<file path="config.mk">
export PLATFORM = ihp-sg13g2
export DESIGN_NAME = uart_tx_pacer_fifo
export DESIGN_NICKNAME = d
export VERILOG_FILES = /design/src/rtl/uart_tx_pacer_fifo.sv
export SDC_FILE = /design/constraint.sdc
export NUM_CORES = 1
export LEC_CHECK = 0
export ABC_AREA = 1
export BUFFER_PORTS_ARGS = -buffer_cell sg13g2_buf_4
export CAP_MARGIN = 20
export CORE_MARGIN = 25
export CORE_UTILIZATION = 55
export CTS_CLUSTER_SIZE = 6
export DETAILED_ROUTE_END_ITERATION = 6
export PLACE_DENSITY = 0.72
export SYNTH_ARGS = -nofsm -noshare
export SYNTH_HDL_FRONTEND = slang
export SYNTH_SLANG_ARGS = --single-unit
</file>
<file path="constraint.sdc">
create_clock -name clk_i -period 3.6 [get_ports clk_i]
set_clock_uncertainty 0.2 [all_clocks]
set_input_delay 0.72 -clock clk_i [delete_from_list [all_inputs] [get_ports clk_i]]
set_output_delay 0.72 -clock clk_i [all_outputs]
set_load 0.02 [all_outputs]
</file>
<file path="src/rtl/uart_tx_pacer_fifo.sv">
// rtl/uart_tx_pacer_fifo.sv - byte FIFO that paces transmit-start pulses one frame apart
module uart_tx_pacer_fifo #(
  parameter int DEPTH        = 16,
  parameter int FRAME_CYCLES = 4340
) (
  input  logic                   clk_i,
  input  logic                   rst_i,
  input  logic [7:0]             wr_data_i,
  input  logic                   wr_en_i,
  output logic [7:0]             tx_data_o,
  output logic                   tx_en_o,
  output logic                   full_o,
  output logic                   empty_o,
  output logic [$clog2(DEPTH):0] count_o,
  output logic                   overflow_o
);

  localparam int AW = $clog2(DEPTH);
  localparam int CW = AW + 1;
  localparam int TW = $clog2(FRAME_CYCLES);
  localparam logic [CW-1:0] DEPTH_C    = CW'(DEPTH);
  localparam logic [TW-1:0] TIMER_LOAD = TW'(FRAME_CYCLES - 1);

  typedef enum logic [0:0] {
    ST_IDLE,
    ST_WAIT
  } state_t;

  logic [7:0]    mem [DEPTH];
  logic [AW-1:0] wr_ptr_q, rd_ptr_q;
  logic [CW-1:0] count_q, count_d;
  logic          full_q, empty_q, overflow_q;
  logic [7:0]    tx_data_q, tx_data_d;
  logic          tx_en_q, tx_en_d;
  logic [TW-1:0] timer_q, timer_d;
  state_t        state_q, state_d;
  logic          pop, wr_ok;

  // Pacing FSM: a pop happens only from IDLE, so pulses are FRAME_CYCLES+1 apart.
  always_comb begin
    state_d   = state_q;
    timer_d   = timer_q;
    tx_en_d   = 1'b0;
    tx_data_d = tx_data_q;
    pop       = 1'b0;
    case (state_q)
      ST_IDLE: begin
        if (!empty_q) begin
          pop       = 1'b1;
          tx_en_d   = 1'b1;
          tx_data_d = mem[rd_ptr_q];
          timer_d   = TIMER_LOAD;
          state_d   = ST_WAIT;
        end
      end
      ST_WAIT: begin
        if (timer_q == '0) begin
          state_d = ST_IDLE;
        end else begin
          timer_d = timer_q - TW'(1);
        end
      end
      default: state_d = ST_IDLE;
    endcase
  end

  always_ff @(posedge clk_i) begin
    if (rst_i) begin
      state_q   <= ST_IDLE;
      timer_q   <= '0;
      tx_en_q   <= 1'b0;
      tx_data_q <= 8'h00;
    end else begin
      state_q   <= state_d;
      timer_q   <= timer_d;
      tx_en_q   <= tx_en_d;
      tx_data_q <= tx_data_d;
    end
  end

  // A full FIFO still takes a write when the same edge pops the head.
  assign wr_ok = wr_en_i && (!full_q || pop);

  always_comb begin
    count_d = count_q;
    case ({wr_ok, pop})
      2'b10:   count_d = count_q + CW'(1);
      2'b01:   count_d = count_q - CW'(1);
      default: count_d = count_q;
    endcase
  end

  always_ff @(posedge clk_i) begin
    if (rst_i) begin
      wr_ptr_q   <= '0;
      rd_ptr_q   <= '0;
      count_q    <= '0;
      full_q     <= 1'b0;
      empty_q    <= 1'b1;
      overflow_q <= 1'b0;
    end else begin
      if (wr_ok) begin
        wr_ptr_q <= wr_ptr_q + AW'(1);
      end
      if (pop) begin
        rd_ptr_q <= rd_ptr_q + AW'(1);
      end
      count_q    <= count_d;
      full_q     <= (count_d == DEPTH_C);
      empty_q    <= (count_d == '0);
      overflow_q <= wr_en_i && !wr_ok;
    end
  end

  always_ff @(posedge clk_i) begin
    if (!rst_i && wr_ok) begin
      mem[wr_ptr_q] <= wr_data_i;
    end
  end

  assign tx_data_o  = tx_data_q;
  assign tx_en_o    = tx_en_q;
  assign full_o     = full_q;
  assign empty_o    = empty_q;
  assign count_o    = count_q;
  assign overflow_o = overflow_q;

endmodule

</file>
==> metrics.cfg, run 1 <==
[outcome]
status = finished, violations left
violations = max-fanout violations

[grt]
grtUsageTotal_pct = 8.19
grt_max_degree = 17
use_metal3_pct = 13.9
overflow = 0
grt_pass1_wl_mm = 42.7
use_metal4_pct = 0.0783
use_metal2_pct = 19.3
first_global_vias = 6661
antenna_found_initial = 0
top_usage_layer = Metal2

[timing]
fin_hold_ws_ns = 0.0874
tightestPinTransition_ns = 0.363
fin_setup_tns_ns = 0
drv_fanout = 1
rsz0062_at_grt = no
max_freq_mhz = 446
slew_violations = 0
hold_viol = 0
period_minus_slack_ns = 2.24
setup_viol = 0
fin_crit_sh_pct = 62.3
slew_headroom_pct = 85.5

[layout]
final_cell_mix = dfrbpq_1, tiehi, o21ai_1, nand2_1, buf_1
drive_gt1_share_pct = 8.46
fin_nets = 1153
multi_input_area_um2 = 5290
seq_area_um2 = 8180
fillers = 1262
syn_to_final_growth_pct = 22.6
antennaDiodeCount = 0

[drt]
drt_iter0_markers = 336
drtPass1Iterations = 4
wl_per_cell_um = 23.6
drc_errors = 0
routed_via_density = 5.64
detail-route-antenna-nets = 0
vias = 6464
wirelength_mm = 27.0

[worst_hold_path]
hold_path_class = reg2reg

[floorplanning]
design.core.area_um2 = 25500
row_count = 42
die_y_um = 211
die_x_um = 211
start_util_pct = 56.1
pin_count = 28
dieArea_um2 = 44600
nWellTaps = 0

[critical_path]
critPathKind = reg2reg
r2r_slack_ns = 1.36
reg2reg_depth = 9
path_max_fanout = 8
r2r-end = mem[14][5]$_DFFE_PP_
crit_required_ns = 3.63
end_kind = flip-flop
startpoint = state_q$_SDFF_PP0_
crit_path_start_kind = flip-flop
crit_end = mem[14][5]$_DFFE_PP_
reg2reg_from = state_q$_SDFF_PP0_
worst_ep_arrival_time_ns = 2.28

[cts]
cts-root-buf = buf_8
cts_buffers = 49
insertion_delay_ns = 0.37
clockBufferDepth = 3
clk_pin_slew_ns = 0.03
post_cts_resized = 0
clkSinkCount = 167
htree_levels = 5
cts_setup_buffers = 0
holdBufCountCts = 0
cts_tree = built

[power_and_ir_drop]
worst_ir_drop_vdd_uv = 4370
power_density_nw_per_um2 = 340
leakage_nw = 593

[synth]
seq_area_frac_synth_pct = 57.3
synthesis.area_um2 = 14300
syn_inst = 879
ys_ff_latch = 167
yosys_warnings = 1
postSynthAreaPerCell_um2 = 16.2
synthDistinctLibCells = 28
synth-main-ff-cell = dfrbpq_1

[placement]
port-buffer-count = 27
hpwl_mm = 20.1
gp_congestion = 0.497

[job]
cap_viol_max_count = 0

per-layer routing:
layer   vias to the layer above  wire length [µm]
Metal1                     3450                 -
Metal2                     2916             13400
Metal3                       98             12800
Metal4                        0               788
Metal5                        -                 0
cells in the mapped netlist (2+ instances only):
| master | number | area [µm²] |
|---|---|---|
| buf_2 | 27 | 245 |
| nand2b_1 | 38 | 345 |
| a21oi_1 | 54 | 490 |
| a221oi_1 | 17 | 247 |
| nand2_1 | 164 | 1190 |
| buf_1 | 37 | 269 |
| nor3_1 | 6 | 54.4 |
| dfrbpq_1 | 167 | 8180 |
| xnor2_1 | 8 | 116 |
| nand3_1 | 62 | 562 |
| nand2_2 | 11 | 120 |
| nor2_1 | 41 | 298 |
| a22oi_1 | 10 | 108 |
| nor2b_1 | 5 | 45.4 |
| inv_1 | 45 | 245 |
| nor3_2 | 4 | 65.3 |
| o21ai_1 | 166 | 1510 |
| and2_1 | 4 | 36.3 |
| nor4_1 | 2 | 21.8 |
| a21oi_2 | 2 | 29.0 |
| nor2_2 | 2 | 21.8 |
area by class of cell:
class,instances,area share [%]
Timing Repair Buffer,111,5.72
Sequential cell,167,46.8
Multi-Input combinational cell,599,30.3
Clock buffer,49,8.60
Inverter,47,1.50
Clock inverter,7,0.218
Tie cell,167,6.93
flip-flops by register name, summed over array words and instances (netlist names):
signal	cells
overflow_o	1
mem	128
state_q	1
tx_data_o	8
rd_ptr_q	4
tx_en_o	1
empty_o	1
count_o	5
wr_ptr_q	4
timer_q	13
full_o	1
cell families after synthesis:
logic type                synth area share (%)
AOI/OAI and AO/OA                         16.8
and+or+nand+nor                           19.4
other                                   0.0508
xor gates and xnor gates                 0.915
DFF                                       57.3
buffers and inverters                     5.54
power breakdown:
part	total (mW)	internal (mW)	switching (mW)
clock network	1.92	1.32	0.598
registers	3.00	2.88	0.115
logic	1.02	0.378	0.646
total	5.94	4.58	1.36
stage by stage:
| stage | utilization (%) | std cells | power, mW | cell area [µm²] | setup WS (ns) |
|---|---|---|---|---|---|
| finish | 68.7 | 1147 | 5.94 | 17500 | 1.36 |
| global route | 68.7 | 1147 | 6.19 | 17500 | 1.15 |
| detailed placement | 62.7 | 1091 | 4.03 | 16000 | 1.16 |
| global placement | 62.7 | 1091 | 4.01 | 16000 | 1.20 |
| CTS | 68.7 | 1147 | 5.96 | 17500 | 1.35 |
| floorplan | - | 1045 | 3.69 | 15500 | 1.72 |
worst min-delay path by stage:
| stage | from | end | depth (start not counted) | slack [ns] |
|---|---|---|---|---|
| 5_1_grt | mem[0][7]$_DFFE_PP_ | mem[0][7]$_DFFE_PP_ | 2 | 0.1 |
| 4_1_cts | mem[1][1]$_DFFE_PP_ | mem[1][1]$_DFFE_PP_ | 2 | 0.09 |
| 2_1_floorplan | mem[0][0]$_DFFE_PP_ | mem[0][0]$_DFFE_PP_ | 2 | 0.07 |
| 3_3_place_gp | mem[1][0]$_DFFE_PP_ | mem[1][0]$_DFFE_PP_ | 2 | 0.07 |
| 3_5_place_dp | mem[1][6]$_DFFE_PP_ | mem[1][6]$_DFFE_PP_ | 2 | 0.08 |
| 6_report | mem[0][0]$_DFFE_PP_ | mem[0][0]$_DFFE_PP_ | 2 | 0.09 |
critical path: stages, from the launching register on:
cell and delay, ns:
dfrbpq_1 0.22, nor2_2 0.18, inv_1 0.19, a21oi_2 0.15, nand2_1 0.15, nor2b_1 0.31
nand3_1 0.30, buf_1 0.17, buf_1 0.15, o21ai_1 0.10
Note: power is estimated with default switching activity, not from simulation.
==> run 2, diff against run 1 <==
Clock period 3.6 ns to 2.1 ns, I/O delays scaled along.
==> run 2 against run 1 <==
The run still ends with max-fanout violations unresolved. Utilization rose by 0.42 points. Clock-buffer cell count did not move. Clock power is 72% higher. Critical path depth did not move. Fmax up 17%. Design area up 0.61%. Sequential cell count stayed put. Combinational power rose by 74%. Non-clock buffer count grew 10. Global-route usage is essentially flat. Sequential share of layout area decreased by 0.28 points. Die area did not move. Critical endpoint is now tx_data_o[4]$_SDFFE_PP0P_.
==> metrics.cfg, run 2 (synthesis results as in run 1) <==
[timing]
slew_headroom_pct = 81.8
max_freq_mhz = 523
slew_violations = 0
fin_hold_ws_ns = 0.0592
hold_viol = 0
fin_setup_tns_ns = 0
period_minus_slack_ns = 1.91
fin_crit_sh_pct = 91.1
tightestPinTransition_ns = 0.456
timing.final.ws_setup_ns = 0.186
setup_viol = 0
drv_fanout = 1
rsz0062_at_grt = no

[grt]
antenna_found_initial = 0
grtUsageTotal_pct = 8.19
grt_max_degree = 17
overflow = 0
grt_pass1_wl_mm = 42.6
first_global_vias = 6617

[drt]
wl_per_cell_um = 23.5
detail-route-antenna-nets = 0
wirelength_mm = 27.1
vias = 6631
drc_errors = 0
routed_via_density = 5.73
drt_iter0_markers = 394
drtPass1Iterations = 5

[worst_hold_path]
holdPathEnd = mem[10][7]$_DFFE_PP_
holdPathStages = 3
hold_path_class = in2reg
min_from = wr_data_i[7]

[layout]
fillers = 1216
fin_nets = 1163
drive_gt1_share_pct = 8.99
final_cell_mix = dfrbpq_1, tiehi, o21ai_1, nand2_1, buf_1
largest_reg_flops = 128
antennaDiodeCount = 0
largest-register = mem
multi_input_area_um2 = 5300
seq_area_um2 = 8180
fin_area_um2 = 17600
syn_to_final_growth_pct = 23.3

[placement]
pre_cts_slack_ns = 0.0194
port-buffer-count = 27
hpwl_mm = 20.2
gp_congestion = 0.499
dpl-instance-area_um2 = 16000

[critical_path]
reg2reg_from = rd_ptr_q[0]$_SDFFE_PP0P_
crit_required_ns = 2.14
critPathKind = reg2reg
cp_slowest_cell = dfrbpq_1
startpoint = rd_ptr_q[0]$_SDFFE_PP0P_
r2r-end = tx_data_o[4]$_SDFFE_PP0P_
path_max_fanout = 8
r2r_slack_ns = 0.19
crit_top_cell = buf_1
crit_path_start_kind = flip-flop
reg2reg_depth = 9
slowest_delay_ns = 0.27
cp_top_family = buffers and inverters
path_buf_inv = 3
worst_ep_arrival_time_ns = 1.95
end_kind = flip-flop
path_cells = buf_1 > buf_1 > buf_1 > o21ai_1 > o21ai_1 > nand3_1 > a21oi_1 > a21oi_1 > nor2_1

[cts]
clkSinkCount = 167
insertion_delay_ns = 0.37
cts_buffers = 49
cts-root-buf = buf_8
htree_levels = 5
cts_tree = built
clk_pin_slew_ns = 0.03
clockBufferDepth = 3

[power_and_ir_drop]
leakage_nw = 597
p_total_mw = 10.2
power_density_nw_per_um2 = 581
worst_ir_drop_vdd_uv = 21600

[floorplanning]
start_util_pct = 56.1
nWellTaps = 0
design.core.area_um2 = 25500
die_y_um = 211
pin_count = 28
die_x_um = 211
row_count = 42
dieArea_um2 = 44600

[outcome]
violations = max-fanout violations
status = finished, violations left

[job]
cap_viol_max_count = 0

-- run 2: worst max path at each step --
stage / endpoint / cells after the start / slack [ns]
4_1_cts: mem[14][6]$_DFFE_PP_ / 9 / 0.07
2_1_floorplan: mem[12][0]$_DFFE_PP_ / 9 / 0.52
3_3_place_gp: mem[14][5]$_DFFE_PP_ / 9 / 0.02
6_report: tx_data_o[4]$_SDFFE_PP0P_ / 9 / 0.19
5_1_grt: timer_q[6]$_SDFFE_PP0P_ / 10 / 0.01
3_5_place_dp: mem[14][6]$_DFFE_PP_ / 9 / 0.02
-- run 2: timing repair --
action,4_1_cts,5_1_grt
hold endpoints to repair,1,0
resized for setup,0,1
setup buffers,0,0
hold buffers,1,0
endpoints found under the setup margin,0,31
-- run 2: area by class of cell --
class / count / share of cell area, %
Tie cell: 167 / 6.89
Sequential cell: 167 / 46.5
Inverter: 47 / 1.49
Timing Repair Buffer: 121 / 6.28
Clock buffer: 49 / 8.55
Multi-Input combinational cell: 599 / 30.1
Clock inverter: 7 / 0.216
-- run 2: layer usage --
layer	track usage, %	wire [µm]	vias up	share of wire [%]
Metal1	-	-	3474	-
Metal2	19.8	13500	2980	50
Metal3	13.4	12400	175	46
Metal4	0.186	1210	2	4.5
Metal5	0	20	-	0.074
-- run 2: power by group --
part           internal (mW)  total, mW  switching, mW
sequential              4.94       5.14          0.204
clock                   2.27       3.31           1.04
combinational          0.657       1.77           1.11
total                   7.86       10.2           2.36
-- run 2: stage by stage --
step	utilization, %	cells
2_1_floorplan	-	1045
3_3_place_gp	63.0	1100
3_5_place_dp	63.0	1100
4_1_cts	69.1	1157
5_1_grt	69.2	1157
6_report	69.2	1157
-- run 2: worst register-to-register path: cells and delay by family, from the launching register on --
| family | cells | stage delay, ns |
|---|---|---|
| buffers and inverters | 3 | 0.56 |
| AOI/OAI and AO/OA | 4 | 0.52 |
| DFF | 1 | 0.27 |
| and+or+nand+nor | 2 | 0.24 |
==> run 3, diff against run 2 <==
Settings changed: CTS_BUF_LIST set to sg13g2_buf_2, CTS_CLUSTER_SIZE 6 to 4, SETUP_SLACK_MARGIN set to 0.05.
==> run 3 against run 2 <==
Critical endpoint is now tx_data_o[7]$_SDFFE_PP0P_. Via count is 1.4% lower. First-iteration DRC count is 7.6% lower. Non-clock buffer count is 11 higher. Die area stayed put. Highest routed layer is now Metal4. The run still ends with max-fanout violations unresolved.
==> metrics.cfg, run 3 (synthesis results as in run 1) <==
[floorplanning]
dieArea_um2 = 44600
design.core.area_um2 = 25500
die_x_um = 211
nWellTaps = 0
die_y_um = 211
row_count = 42
pin_count = 28
start_util_pct = 56.1

[layout]
syn_to_final_growth_pct = 17.0
largest_reg_flops = 128
largest-register = mem
finalNonFillerCells = 1168
final_cell_mix = dfrbpq_1, tiehi, o21ai_1, nand2_1, buf_1
drive_gt1_share_pct = 8.90
fin_nets = 1174
fin_area_um2 = 16700
antennaDiodeCount = 0

[power_and_ir_drop]
worst_ir_drop_vdd_uv = 13100
leakage_nw = 615
p_comb_share_pct = 21.9
seqPwrFrac_pct = 63.0
p_sw_share_pct = 25.3
pwr-share-clk_pct = 15.1
p_int_mw = 6.04
switching_power_mw = 2.05
power_density_nw_per_um2 = 484

[timing]
slew_headroom_pct = 84.1
slew_violations = 0
fin_setup_tns_ns = 0
drv_fanout = 1
period_minus_slack_ns = 1.88
max_freq_mhz = 531
hold_viol = 0
rsz0062_at_grt = no
setup_viol = 0
tightestPinTransition_ns = 0.398
fin_crit_sh_pct = 89.6
fin_hold_ws_ns = 0.0965

[grt]
grtUsageTotal_pct = 8.01
first_global_vias = 6578
grt_max_degree = 17
grt_pass1_wl_mm = 41.8
antenna_found_initial = 0
overflow = 0

[outcome]
status = finished, violations left
violations = max-fanout violations

[critical_path]
slowest_delay_ns = 0.28
end_kind = flip-flop
crit_path_start_kind = flip-flop
critPathKind = reg2reg
path_cells = inv_1 > nor2_1 > buf_1 > a221oi_1 > o21ai_1 > nand3_1 > a21oi_1 > a21oi_1 > nor2_1
crit_required_ns = 2.22
path_max_fanout = 8
worst_ep_arrival_time_ns = 2.00
cp_slowest_cell = nor2_1

[drt]
wirelength_mm = 26.7
vias = 6538
wl_per_cell_um = 22.8
routed_via_density = 5.60
drtPass1Iterations = 5
detail-route-antenna-nets = 0
drc_errors = 0
drt_iter0_markers = 364

[cts]
cts_buffers = 49
cts-root-buf = buf_2
clkSinkCount = 167
htree_levels = 5
clockBufferDepth = 3
insertion_delay_ns = 0.46
cts_tree = built
clk_pin_slew_ns = 0.06

[placement]
port-buffer-count = 27
dp_cells = 1100
dpl-instance-area_um2 = 16000
gp_congestion = 0.499
hpwl_mm = 20.2

[job]
cap_viol_max_count = 0

[worst_hold_path]
hold_path_class = reg2reg

==> run 3: cell types whose count changed in the layout (fill, tap and decap cells not counted), sizes merged <==
cell and change:
buf +2, dlygate4sd3 +9
==> run 3: cell type report <==
type | count | area, µm²
repair buffers | 132 | 1270
clock inverters | 7 | 38.1
fillers | 1314 | 8750
clock buffers | 49 | 445
inverters | 47 | 263
flip-flops and latches | 167 | 8180
multi-input cells | 599 | 5300
tie cells | 167 | 1210
==> run 3: worst max-delay path: cells and delay by family, from the launching register on <==
family,cells,cell delay (ns)
compound gates,4,0.42
buf+inv,2,0.41
flops,1,0.23
simple gates,3,0.50
==> run 3: path summary, 6_finish.rpt <==
path | start | to | slack [ns] | cells past startpoint
setup / recovery | rd_ptr_q[1]$_SDFFE_PP0P_ | tx_data_o[7]$_SDFFE_PP0P_ | 0.22 | 9
hold / removal | mem[8][3]$_DFFE_PP_ | mem[8][3]$_DFFE_PP_ | 0.1 | 2
setup reg to reg | rd_ptr_q[1]$_SDFFE_PP0P_ | tx_data_o[7]$_SDFFE_PP0P_ | 0.22 | 9
hold reg to reg | mem[8][3]$_DFFE_PP_ | mem[8][3]$_DFFE_PP_ | 0.1 | 2
==> run 3: metal layers <==
layer	GRT usage, %	wire length (µm)	up-vias
Metal4	0.186	1010	0
Metal3	13.3	12300	142
Metal2	19.1	13400	2908
Metal1	-	-	3488
Metal5	0	0	-
==> run 3: repair_timing <==
item,4_1_cts,5_1_grt
gates resized for setup,0,1
endpoints found under the hold margin,4,12
endpoints found under the setup margin,0,52
setup buffers,0,2
hold buffers,5,5
==> run 3: through the flow <==
| step | setup WS (ns) | utilization (%) | total power, mW |
|---|---|---|---|
| after detailed placement | 0.0194 | 63.0 | 6.92 |
| after global placement | 0.0190 | 63.0 | 6.88 |
| final | 0.218 | 65.6 | 8.09 |
| after CTS | 0.177 | 65.2 | 8.08 |
| after global routing | 0.0236 | 65.6 | 8.50 |
| after floorplan | 0.516 | - | 6.32 |
==> run 3: power by group through the flow <==
stage	Combinational (mW)	Sequential, mW	Clock (mW)
floorplan	1.15	5.17	0
global placement	1.71	5.17	0
detailed placement	1.74	5.18	0
CTS	1.75	5.10	1.23
global route	2.01	5.12	1.37
finish	1.77	5.09	1.22
